## src/rtl/elevator_scheduler.sv

```systemverilog
// elevator_scheduler: latches call buttons and sweeps a one-hot car
// position floor by floor in SCAN order, dwelling with the door open
// at every served floor.
//
// Ports:
//   clk          system clock
//   rst_n        synchronous active-low reset
//   req_in[7:0]  call buttons, bit i = floor i+1 (level or pulse)
//   cur_floor    one-hot current floor, bit 0 = floor 1
//   pending      latched requests not yet served
//   moving_up    high while travelling up
//   moving_down  high while travelling down
//   door_open    high while the door dwell runs
//   arrive       one-cycle pulse on the cycle the door opens
module elevator_scheduler #(
    parameter int unsigned STEP_CYCLES = 16777216,
    parameter int unsigned DOOR_CYCLES = 33554432
) (
    input  logic       clk,
    input  logic       rst_n,
    input  logic [7:0] req_in,
    output logic [7:0] cur_floor,
    output logic [7:0] pending,
    output logic       moving_up,
    output logic       moving_down,
    output logic       door_open,
    output logic       arrive
);

    typedef enum logic [1:0] {
        IDLE,
        MOVE_UP,
        MOVE_DOWN,
        DOOR
    } state_t;

    localparam int unsigned MAXC =
        (STEP_CYCLES > DOOR_CYCLES) ? STEP_CYCLES : DOOR_CYCLES;
    localparam int TW = (MAXC > 1) ? $clog2(MAXC) : 1;
    localparam logic [TW-1:0] STEP_LAST = TW'(STEP_CYCLES - 1);
    localparam logic [TW-1:0] DOOR_LAST = TW'(DOOR_CYCLES - 1);

    state_t        state;
    state_t        state_n;
    logic [TW-1:0] timer;
    logic [TW-1:0] timer_n;
    logic          dir_up;
    logic          dir_n;
    logic [7:0]    cur_n;
    logic [7:0]    pend_n;
    logic [7:0]    clear;
    logic          arrive_n;

    logic [7:0]    lower_mask;
    logic [7:0]    upper_mask;
    logic [7:0]    up_floor;
    logic [7:0]    dn_floor;
    logic          above;
    logic          below;
    logic          step_done;
    logic          door_done;

    // cur_floor is one-hot, so subtracting one yields every lower floor.
    assign lower_mask = cur_floor - 8'd1;
    assign upper_mask = ~(cur_floor | lower_mask);
    assign above      = |(pending & upper_mask);
    assign below      = |(pending & lower_mask);
    assign up_floor   = {cur_floor[6:0], 1'b0};
    assign dn_floor   = {1'b0, cur_floor[7:1]};
    assign step_done  = (timer == STEP_LAST);
    assign door_done  = (timer == DOOR_LAST);

    always_comb begin
        state_n  = state;
        cur_n    = cur_floor;
        timer_n  = timer;
        dir_n    = dir_up;
        clear    = '0;
        arrive_n = 1'b0;

        unique case (state)
            IDLE: begin
                timer_n = '0;
                if (|(pending & cur_floor)) begin
                    // Call at the floor the car already sits on.
                    state_n  = DOOR;
                    clear    = cur_floor;
                    arrive_n = 1'b1;
                    dir_n    = 1'b1;
                end else if (above) begin
                    state_n = MOVE_UP;
                    dir_n   = 1'b1;
                end else if (below) begin
                    state_n = MOVE_DOWN;
                    dir_n   = 1'b0;
                end
            end

            MOVE_UP: begin
                if (step_done) begin
                    cur_n   = up_floor;
                    timer_n = '0;
                    if (|(pending & up_floor)) begin
                        state_n  = DOOR;
                        clear    = up_floor;
                        arrive_n = 1'b1;
                    end
                end else begin
                    timer_n = timer + 1'b1;
                end
            end

            MOVE_DOWN: begin
                if (step_done) begin
                    cur_n   = dn_floor;
                    timer_n = '0;
                    if (|(pending & dn_floor)) begin
                        state_n  = DOOR;
                        clear    = dn_floor;
                        arrive_n = 1'b1;
                    end
                end else begin
                    timer_n = timer + 1'b1;
                end
            end

            DOOR: begin
                // Presses for the open floor are swallowed.
                clear = cur_floor;
                if (door_done) begin
                    timer_n = '0;
                    if (dir_up ? above : below) begin
                        state_n = dir_up ? MOVE_UP : MOVE_DOWN;
                    end else if (dir_up ? below : above) begin
                        state_n = dir_up ? MOVE_DOWN : MOVE_UP;
                        dir_n   = ~dir_up;
                    end else begin
                        state_n = IDLE;
                    end
                end else begin
                    timer_n = timer + 1'b1;
                end
            end

            default: begin
                state_n = IDLE;
                timer_n = '0;
            end
        endcase

        pend_n = (pending | req_in) & ~clear;
    end

    always_ff @(posedge clk) begin
        if (!rst_n) begin
            state       <= IDLE;
            cur_floor   <= 8'h01;
            pending     <= '0;
            timer       <= '0;
            dir_up      <= 1'b1;
            moving_up   <= 1'b0;
            moving_down <= 1'b0;
            door_open   <= 1'b0;
            arrive      <= 1'b0;
        end else begin
            state       <= state_n;
            cur_floor   <= cur_n;
            pending     <= pend_n;
            timer       <= timer_n;
            dir_up      <= dir_n;
            moving_up   <= (state_n == MOVE_UP);
            moving_down <= (state_n == MOVE_DOWN);
            door_open   <= (state_n == DOOR);
            arrive      <= arrive_n;
        end
    end

endmodule

```

## config.mk

```make
export PLATFORM = ihp-sg13g2
export DESIGN_NAME = elevator_scheduler
export DESIGN_NICKNAME = d
export VERILOG_FILES = /design/src/rtl/elevator_scheduler.sv
export SDC_FILE = /design/constraint.sdc
export NUM_CORES = 1
export LEC_CHECK = 0
export BUFFER_PORTS_ARGS = -buffer_cell sg13g2_buf_1
export CELL_PAD_IN_SITES_DETAIL_PLACEMENT = 0
export CELL_PAD_IN_SITES_GLOBAL_PLACEMENT = 2
export CORE_MARGIN = 22
export CORE_UTILIZATION = 35
export CTS_CLUSTER_SIZE = 8
export DETAILED_ROUTE_END_ITERATION = 7
export PLACE_DENSITY = 0.82
export SETUP_SLACK_MARGIN = 0.2
export SYNTH_ARGS = -nofsm -noshare
export SYNTH_HDL_FRONTEND = slang
export SYNTH_SLANG_ARGS = --single-unit
```

## constraint.sdc

```tcl
create_clock -name clk -period 2.7 [get_ports clk]
set_input_delay 0.135 -clock clk [delete_from_list [all_inputs] [get_ports clk]]
set_output_delay 0.135 -clock clk [all_outputs]
set_load 0.05 [all_outputs]
```

==> run_results.csv, run 1 <==
group,metric,value,unit
outcome,status,"finished, final reports clean",
cts,ctsResizeCount,0,
detailed_routing,drt_first_pass_iters,4,
setup_path,path_common_cell,"buf_1",
setup_path,crit_arrival,1.88,ns
setup_path,crit_type,"register to register",
cts,cts_setup_buffers,0,
logic_synthesis,yosysMostFrequentCell,"dfrbpq_1",
place,gp_congestion,0.453,
timing,whs,0.104,ns
cts,cts-htree-levels,3,
timing,rsz0062_at_grt,"no",
floorplan,core_region_area,0.0142,mm2
detailed_routing,drc_errors,0,
floorplan,die_area,0.0274,mm2
setup_path,cp_slowest_cell,"or4_1",
detailed_routing,dr.first_iter.drc_count,106,
cts,numCtsBuffers,9,
timing,finalSetupTns,0,ns
logic_synthesis,synth_top_area_share,0.454,
logic_synthesis,netlist_area,0.00517,mm2
logic_synthesis,synth_seq_area_share,0.454,
logic_synthesis,synth_ff_type,"dfrbpq_1",
detailed_routing,detail_route.wirelength,9.38,mm
timing,hold_violations,0,
flow_run,drv_cap,0,
setup_path,crit_path_end_kind,"register",
logic_synthesis,ys_ff_latch,48,
logic_synthesis,netlist_instances,327,
place,dpl.hpwl,7.16,mm
timing,maxSlewViolCount,0,
timing,finalClockSkew,0.00602,ns
timing,fmax,0.570,GHz
floorplan,n_tap_cell,0,
detailed_routing,postRouteAntennaNets,0,
logic_synthesis,synth_common_cells,"48 x dfrbpq_1, 40 x nor2_1, 30 x nand2_1",
timing,finalCritPeriodShare,0.650,
cts,clock-root-buffer,"buf_4",
setup_path,critPathTopFamily,"simple AND/OR/NAND/NOR gates",
setup_path,critical-path-max-stage-delay,0.23,ns
floorplan,die_h,166,um
setup_path,worst-path-buf-inv,2,
global_routing,grt_util_all_layers,0.0498,
cts,clk_latency,0.24,ns
cts,clock-sinks,48,
timing,drv_fanout,0,
hold_path,hp-class,"primary input to register",
power_and_ir_drop,max-vdd-ir-drop,2.52,mV
global_routing,grt_pass1_vias,2445,
timing,slew_headroom,0.826,
detailed_routing,vias,2434,
global_routing,antenna_found_initial,0,
detailed_routing,wire_per_inst,22.6,um
final_layout,nNetsFinal,426,
logic_synthesis,ys_warn_count,1,
place,place_inst,405,
final_layout,drive_above_1_share,0.0483,
power_and_ir_drop,leakagePower,535,nW
cts,cts_max_path_buffers,2,
final_layout,antenna_cells,0,
floorplan,row_count,31,
setup_path,crit_required,2.82,ns
final_layout,instances_no_fill,414,
detailed_routing,via_per_inst,5.88,
setup_path,cp_max_fo,8,
global_routing,grt_start_max_net_pins,9,
floorplan,boundaryPins,30,
final_layout,final_util,0.408,
final_layout,area_growth,12.2,%
logic_synthesis,synth_area_per_cell,15.8,um2
logic_synthesis,yosys.area.top_type,"dfrbpq_1",
timing,tightest_slew,0.436,ns
global_routing,overflow,0,
cts,postCtsHoldBufs,0,
setup_path,startpoint_type,"register",
power_and_ir_drop,powerDensity,235,mW/mm2
timing,fin_crit,1.75,ns
setup_path,crit_chain,"buf_1 -> buf_1 -> or4_1 -> o21ai_1 -> a21oi_1 -> nor4_2 -> a22oi_1 -> nor3_1 -> and3_1",
floorplan,die_x,166,um
timing,setup_viol,0,
logic_synthesis,yosys-top-cells-area,"dfrbpq_1 45%, nor2_1 5.6%, nand2_1 4.2%",
cts,cts_tree,"built",
place,io_buffers,29,
logic_synthesis,synth_cell_types,35,
global_routing,grt_pass1_wl,15.3,mm
floorplan,initial_core_util,0.364,
cts,clk_pin_slew_worst_paths,0.05,ns
[worst reg2reg max path, stage delays in order (launching register included)]
cell and delay, ns:
dfrbpq_1 0.19, buf_1 0.14, buf_1 0.16, or4_1 0.23, o21ai_1 0.10, a21oi_1 0.09, nor4_2 0.22, a22oi_1 0.14
nor3_1 0.18, and3_1 0.16
[registers in the layout, summed over array words and instances, names as in the netlist]
register and count:
door_open 1, timer 25, moving_down 1, dir_up 1
moving_up 1, cur_floor 8, state 2, pending 8
arrive 1
[worst paths after layout]
path	startpoint	to	cells after the start	slack (ns)
setup / recovery	cur_floor[0]$_SDFFE_PN1P_	moving_up$_SDFF_PN0_	9	0.95
hold / removal	req_in[7]	pending[7]$_SDFF_PN0_	3	0.10
setup reg to reg	cur_floor[0]$_SDFFE_PN1P_	moving_up$_SDFF_PN0_	9	0.95
hold reg to reg	timer[23]$_SDFF_PN0_	timer[23]$_SDFF_PN0_	2	0.33
[logic make-up (layout without fill, tap and decap cells)]
kind of cell / after synthesis / after routing / synth area share
AOI/OAI and AO/OA: 73 / 73 / 0.149
xor gates and xnor gates: 26 / 26 / 0.0729
buffers and inverters: 35 / 75 / 0.0558
DFF: 48 / 48 / 0.454
muxes: 4 / 4 / 0.0140
other: 1 / 48 / 0.00140
and+or+nand+nor: 140 / 140 / 0.252
[report_power, final]
part | internal [mW] | switching (mW) | total [mW]
registers | 0.972 | 0.0153 | 0.988
logic | 0.0277 | 0.0692 | 0.0970
clock network | 0.123 | 0.156 | 0.279
[placed cells by master, fill, tap and decap left out, types with 4 or more instances in the layout]
cell	count
buf_1	49
dfrbpq_1	48
tiehi	48
nor2_1	40
nand2_1	30
o21ai_1	22
inv_1	17
a21oi_1	17
a22oi_1	17
xor2_1	13
xnor2_1	13
nand2b_1	12
nand3_1	9
buf_4	9
nand4_1	8
a21o_1	8
a221oi_1	8
and2_1	6
and3_1	5
and4_1	4
mux2_1	4
or4_1	4
[per-stage QoR]
step	total power, mW	setup slack [ns]	cell area (um2)
after global placement	1.10	1.03	5680
after detailed placement	1.10	0.980	5680
after global routing	1.42	0.769	5810
final	1.36	0.946	5810
after floorplan	1.07	1.17	5520
after CTS	1.38	0.945	5810
[layer usage]
metal / up-vias / track usage / share of wire / routed length (um)
Metal4: 2 / 0 / 0.018 / 171
Metal5: - / 0 / 0.00075 / 7
Metal2: 1089 / 0.129 / 0.55 / 5180
Metal3: 34 / 0.0764 / 0.43 / 4010
Metal1: 1309 / - / - / -
[area by class of cell]
| cell class | instances | area, um2 |
|---|---|---|
| clock buffers | 9 | 131 |
| flip-flops and latches | 48 | 2350 |
| fillers | 930 | 8420 |
| inverters | 17 | 92.5 |
| repair buffers | 49 | 356 |
| tie cells | 48 | 348 |
| multi-input cells | 243 | 2530 |
Power figures use the tool's default switching activity.
==> inputs of run 2 (changes only) <==
--- a/config.mk
+++ b/config.mk
@@ -5,14 +5,15 @@
 export SDC_FILE = /design/constraint.sdc
 export NUM_CORES = 1
 export LEC_CHECK = 0
+export ABC_AREA = 1
 export BUFFER_PORTS_ARGS = -buffer_cell sg13g2_buf_1
 export CELL_PAD_IN_SITES_DETAIL_PLACEMENT = 0
 export CELL_PAD_IN_SITES_GLOBAL_PLACEMENT = 2
 export CORE_MARGIN = 22
-export CORE_UTILIZATION = 35
+export CORE_UTILIZATION = 34
 export CTS_CLUSTER_SIZE = 8
 export DETAILED_ROUTE_END_ITERATION = 7
-export PLACE_DENSITY = 0.82
+export PLACE_DENSITY = 0.87
 export SETUP_SLACK_MARGIN = 0.2
 export SYNTH_ARGS = -nofsm -noshare
 export SYNTH_HDL_FRONTEND = slang
==> constraint.sdc (replaced) <==
create_clock -name clk -period 1.6 [get_ports clk]
set_input_delay 0.08 -clock clk [delete_from_list [all_inputs] [get_ports clk]]
set_output_delay 0.08 -clock clk [all_outputs]
set_load 0.05 [all_outputs]
==> run_results.csv, run 2 <==
group,metric,value,unit
logic_synthesis,synth_top_area_share,0.479,
global_routing,gr-usage-metal4,0,
logic_synthesis,synth_mux_area_frac,0,
setup_path,crit_arrival,2.20,ns
global_routing,antenna_found_initial,0,
timing,finalCritPeriodShare,1.31,
global_routing,use_metal2,0.137,
floorplan,row_count,31,
cts,clk_latency,0.24,ns
power_and_ir_drop,max-vdd-ir-drop,4.24,mV
logic_synthesis,yosysMostFrequentCell,"nand2_1",
floorplan,boundaryPins,30,
cts,clk_pin_slew_worst_paths,0.05,ns
detailed_routing,wire_per_inst,19.5,um
flow_run,drv_cap,0,
logic_synthesis,synth-simple-area-share,0.321,
logic_synthesis,synth_common_cells,"59 x nand2_1, 52 x nor2_1, 49 x inv_1",
timing,slew_headroom,0.906,
cts,postCtsHoldBufs,0,
logic_synthesis,synth_comb_area_leader,"simple AND/OR/NAND/NOR gates",
floorplan,die_area,0.0269,mm2
setup_path,cp_max_fo,2,
final_layout,fillers,885,
place,gp_congestion,0.500,
floorplan,n_tap_cell,0,
hold_path,min_path_cells,3,
cts,cts-htree-levels,3,
timing,tightest_slew,0.236,ns
final_layout,reg.largest.list,"timer (25), cur_floor (8), pending (8)",
setup_path,startpoint_type,"register",
floorplan,die_x,164,um
hold_path,hold_start,"req_in[0]",
logic_synthesis,synth_cell_types,26,
final_layout,drive_above_1_share,0.169,
detailed_routing,dr.first_iter.drc_count,131,
outcome,status,"finished with violations",
timing,fmax,0.478,GHz
global_routing,use_metal3,0.0887,
place,io_buffers,29,
final_layout,final_cell_mix,"117 x buf_1, 48 x tiehi, 46 x dfrbpq_1",
global_routing,overflow,0,
timing,maxSlewViolCount,0,
final_layout,nNetsFinal,544,
global_routing,grt_pass1_wl,16.7,mm
logic_synthesis,yosys.area.top_type,"dfrbpq_1",
setup_path,crit_path_end_kind,"register",
timing,finalClockSkew,0.00908,ns
floorplan,die_h,164,um
final_layout,largest_reg_flops,25,
cts,cts_max_path_buffers,2,
detailed_routing,drt_first_pass_iters,4,
timing,fin_ws,-0.492,ns
logic_synthesis,ys_warn_count,1,
cts,clock-sinks,48,
timing,rsz0062_at_grt,"yes",
outcome,violations,"setup timing",
final_layout,final_common_cell,"buf_1",
logic_synthesis,netlist_area,0.00490,mm2
cts,clock-root-buffer,"buf_4",
place,dpl.hpwl,7.93,mm
logic_synthesis,ys_ff_latch,48,
logic_synthesis,synth_area_per_cell,13.8,um2
cts,cts_tree,"built",
timing,setup_viol,30,
global_routing,grt_start_max_net_pins,9,
global_routing,gr-max-usage-layer,"Metal2",
logic_synthesis,netlist_instances,356,
floorplan,core_region_area,0.0141,mm2
logic_synthesis,yosys-top-cells-area,"dfrbpq_1 48%, nand2_1 8.7%, nor2_1 7.7%",
final_layout,final-seq-area,0.00236,mm2
global_routing,grt_pass1_vias,2799,
cts,numCtsBuffers,9,
place,dpl_cell_area,0.00597,mm2
logic_synthesis,synth_seq_area_share,0.479,
setup_path,r2r_cells,21,
hold_path,hp-class,"primary input to register",
detailed_routing,detail_route.wirelength,10.5,mm
logic_synthesis,synth_ff_type,"dfrbpq_1",
logic_synthesis,synth_xor_area_frac,0,
detailed_routing,via_per_inst,5.14,
final_layout,final_cell_area,0.00658,mm2
power_and_ir_drop,leakagePower,489,nW
timing,hold_violations,0,
final_layout,area_growth,34.1,%
final_layout,multi_input_area,0.00236,mm2
setup_path,crit_required,1.71,ns
final_layout,regMostFlops,"timer",
power_and_ir_drop,powerDensity,369,mW/mm2
setup_path,reg2reg_from,"timer[0]$_SDFF_PN0_",
global_routing,grt_util_all_layers,0.0550,
logic_synthesis,synth_compound_area_frac,0.125,
setup_path,cp-startpoint,"timer[0]$_SDFF_PN0_",
setup_path,crit_type,"register to register",
detailed_routing,drc_errors,0,
timing,whs,0.0625,ns
timing,drv_fanout,0,
detailed_routing,postRouteAntennaNets,0,
detailed_routing,vias,2768,
floorplan,initial_core_util,0.349,
timing,fin_crit,2.09,ns
final_layout,antenna_cells,0,
[run 2: cell count changes after synthesis, moves of 11 or more]
cell	delta
a22oi_1	-13
nand2_1	+29
xnor2_1	-13
nor3_1	+34
nor2_1	+12
xor2_1	-13
nand2b_1	-11
inv_1	+32
[run 2: what timing repair did]
action | 4_1_cts | 5_1_grt
gates resized for setup | 27 | 21
setup endpoints to repair | 32 | 33
setup buffers | 13 | 16
pin swaps | 3 | 5
[run 2: stage by stage]
stage	setup WS (ns)	instances	TNS, ns	utilization	power, mW
after floorplan	-0.549	403	-12.45	-	1.84
after global placement	-0.430	494	-9.21	0.425	1.91
after detailed placement	-0.449	494	-9.98	0.425	1.91
after CTS	-0.424	523	-9.51	0.455	2.45
after global routing	-0.692	539	-18.56	0.468	2.51
final	-0.492	539	-12.08	0.468	2.42
[run 2: kinds of logic after synthesis]
family | after synthesis
AND/OR/NAND/NOR | 188
AO/OA/AOI/OAI | 61
buffers and inverters | 58
flip-flops | 48
other | 1
[run 2: worst paths after layout]
check	end	slack [ns]
setup / recovery	timer[18]$_SDFF_PN0_	-0.49
hold / removal	pending[0]$_SDFF_PN0_	0.06
setup reg to reg	timer[18]$_SDFF_PN0_	-0.49
hold reg to reg	timer[13]$_SDFF_PN0_	0.31
[run 2: cell type report]
class / count / share of cell area
Multi-Input combinational cell: 249 / 0.360
Sequential cell: 48 / 0.358
Timing Repair Buffer: 128 / 0.157
Tie cell: 48 / 0.0530
Inverter: 50 / 0.0450
Clock buffer: 16 / 0.0276
[run 2: critical path: stages, from the launching register on]
cell and delay (ns):
dfrbpq_2 0.19, nand2_2 0.06, nor3_2 0.08, nand4_1 0.15
nor3_2 0.11, nand4_1 0.15, nor3_2 0.12, nand4_1 0.17
buf_1 0.11, buf_1 0.06, buf_1 0.07, buf_1 0.06
buf_1 0.07, buf_1 0.07, buf_1 0.07, buf_1 0.06
buf_1 0.06, buf_1 0.07, buf_2 0.09, nor2_2 0.07
nor2_2 0.04, nor3_2 0.06
[run 2: power breakdown]
| part | switching, mW | total (mW) | internal [mW] |
|---|---|---|---|
| Clock | 0.277 | 0.534 | 0.256 |
| Combinational | 0.148 | 0.216 | 0.0677 |
| Sequential | 0.0205 | 1.67 | 1.65 |
[run 2: routing by layer]
layer / wire length (um) / part of all wire
Metal2: 5530 / 0.53
Metal3: 4610 / 0.44
Metal4: 354 / 0.034
Metal5: 0 / 0
==> inputs of run 3 (changes only) <==
--- a/config.mk
+++ b/config.mk
@@ -7,6 +7,7 @@
 export LEC_CHECK = 0
 export ABC_AREA = 1
 export BUFFER_PORTS_ARGS = -buffer_cell sg13g2_buf_1
+export CAP_MARGIN = 20
 export CELL_PAD_IN_SITES_DETAIL_PLACEMENT = 0
 export CELL_PAD_IN_SITES_GLOBAL_PLACEMENT = 2
 export CORE_MARGIN = 22
@@ -14,7 +15,6 @@
 export CTS_CLUSTER_SIZE = 8
 export DETAILED_ROUTE_END_ITERATION = 7
 export PLACE_DENSITY = 0.87
-export SETUP_SLACK_MARGIN = 0.2
 export SYNTH_ARGS = -nofsm -noshare
 export SYNTH_HDL_FRONTEND = slang
 export SYNTH_SLANG_ARGS = --single-unit
==> run_results.csv, run 3 (synthesis gave the netlist of run 2 again) <==
group,metric,value,unit
final_layout,instances_no_fill,533,
detailed_routing,postRouteAntennaNets,0,
cts,clk_pin_slew_worst_paths,0.05,ns
power_and_ir_drop,power,2.43,mW
setup_path,r2r_cells,17,
timing,finalCritPeriodShare,1.29,
place,dpl.hpwl,7.94,mm
global_routing,overflow,0,
final_layout,antenna_cells,0,
outcome,violations,"setup timing",
floorplan,boundaryPins,30,
timing,finalSetupTns,-10.37,ns
final_layout,final_util,0.466,
setup_path,r2r_slack,-0.46,ns
cts,postCtsHoldBufs,0,
setup_path,r2r_end,"moving_down$_SDFF_PN0_",
detailed_routing,drt_first_pass_iters,4,
timing,hold_violations,0,
place,dpl_cell_area,0.00597,mm2
timing,maxSlewViolCount,0,
power_and_ir_drop,powerDensity,370,mW/mm2
final_layout,drive_above_1_share,0.173,
final_layout,nNetsFinal,538,
place,pre_cts_slack,-0.466,ns
timing,fin_crit,2.06,ns
global_routing,antenna_found_initial,0,
final_layout,final_cell_mix,"112 x buf_1, 48 x tiehi, 45 x dfrbpq_1",
detailed_routing,via_per_inst,5.09,
global_routing,grt_pass1_vias,2831,
setup_path,crit_required,1.73,ns
detailed_routing,wire_per_inst,19.6,um
detailed_routing,drc_errors,0,
setup_path,reg2reg_from,"timer[0]$_SDFF_PN0_",
cts,cts_tree,"built",
final_layout,largest_reg_flops,25,
final_layout,regMostFlops,"timer",
detailed_routing,vias,2715,
timing,tightest_slew,0.230,ns
floorplan,n_tap_cell,0,
place,gp_congestion,0.501,
cts,clock-root-buffer,"buf_4",
cts,clock-sinks,48,
place,io_buffers,29,
power_and_ir_drop,max-vdd-ir-drop,4.84,mV
setup_path,crit_arrival,2.19,ns
floorplan,die_x,164,um
hold_path,min_path_cells,3,
timing,whs,0.0710,ns
hold_path,hold_start,"req_in[0]",
place,place_inst,494,
cts,clk_latency,0.24,ns
cts,numCtsBuffers,9,
floorplan,core_region_area,0.0141,mm2
setup_path,crit_type,"register to register",
floorplan,initial_core_util,0.349,
setup_path,startpoint_type,"register",
final_layout,reg.largest.list,"timer (25), cur_floor (8), pending (8)",
setup_path,crit_path_end_kind,"register",
timing,slew_headroom,0.908,
global_routing,grt_pass1_wl,16.9,mm
detailed_routing,detail_route.wirelength,10.5,mm
setup_path,cp_max_fo,4,
timing,drv_fanout,0,
timing,fin_ws,-0.460,ns
timing,fmax,0.485,GHz
hold_path,hold-path-endpoint,"pending[0]$_SDFF_PN0_",
flow_run,drv_cap,0,
timing,setup_viol,28,
detailed_routing,dr.first_iter.drc_count,126,
hold_path,hp-class,"primary input to register",
power_and_ir_drop,leakagePower,485,nW
cts,cts_max_path_buffers,2,
final_layout,final_cell_area,0.00656,mm2
global_routing,grt_util_all_layers,0.0557,
floorplan,die_area,0.0269,mm2
global_routing,grt_start_max_net_pins,9,
outcome,status,"finished with violations",
cts,cts-htree-levels,3,
timing,finalClockSkew,0.0112,ns
final_layout,final_common_cell,"buf_1",
timing,rsz0062_at_grt,"yes",
floorplan,die_h,164,um
floorplan,row_count,31,
final_layout,area_growth,33.7,%
-- run 3: changes by cell type in the layout (fill, tap and decap cells not counted), moves of 2 or more --
cell,before,now
a21oi_1,14,12
a21oi_2,7,9
buf_1,117,112
nor2_1,36,38
nor2_2,18,16
-- run 3: where the power goes --
group          total (mW)  switching (mW)  internal (mW)
clock network       0.537           0.281          0.256
registers            1.67          0.0205           1.65
logic               0.219           0.150         0.0681
-- run 3: how the worst max path moves through the flow --
stage / slack [ns] / cells past startpoint / from / end
2_1_floorplan: -0.55 / 16 / timer[0]$_SDFF_PN0_ / arrive$_SDFF_PN0_
3_3_place_gp: -0.43 / 16 / timer[0]$_SDFF_PN0_ / moving_down$_SDFF_PN0_
3_5_place_dp: -0.47 / 15 / timer[1]$_SDFF_PN0_ / pending[7]$_SDFF_PN0_
4_1_cts: -0.44 / 15 / timer[0]$_SDFF_PN0_ / pending[7]$_SDFF_PN0_
5_1_grt: -0.73 / 17 / timer[2]$_SDFF_PN0_ / moving_down$_SDFF_PN0_
6_report: -0.46 / 17 / timer[0]$_SDFF_PN0_ / moving_down$_SDFF_PN0_
-- run 3: final cells by class --
class / count / area, um2
Timing Repair Buffer: 122 / 994
Multi-Input combinational cell: 249 / 2360
Clock buffer: 16 / 181
Tie cell: 48 / 348
Sequential cell: 48 / 2360
Inverter: 50 / 314
Fill cell: 906 / 7500
-- run 3: worst max-delay path, cell delays in order, from the launching register on --
cell      delay [ns]
dfrbpq_2        0.19
nand2_2         0.06
nor3_2          0.09
nand4_1         0.15
nor3_2          0.11
nand4_1         0.15
nor3_2          0.11
nand4_1         0.17
nor3_2          0.12
nand4_1         0.10
buf_2           0.11
nor3_2          0.12
nand3_1         0.14
buf_2           0.13
buf_8           0.08
nand2_2         0.03
nor2b_1         0.03
nor2b_1         0.07
-- run 3: timing repair --
item | in CTS | in global routing
gates cloned | 0 | 0
setup endpoints to repair | 29 | 32
pin swaps | 2 | 5
setup buffers | 16 | 11
resized for setup | 15 | 38
-- run 3: metal layers --
| layer | wire (um) | up-vias | track usage |
|---|---|---|---|
| Metal2 | 5620 | 1157 | 0.140 |
| Metal1 | - | 1513 | - |
| Metal3 | 4610 | 45 | 0.0887 |
| Metal5 | 0 | - | 0 |
| Metal4 | 241 | 0 | 0 |
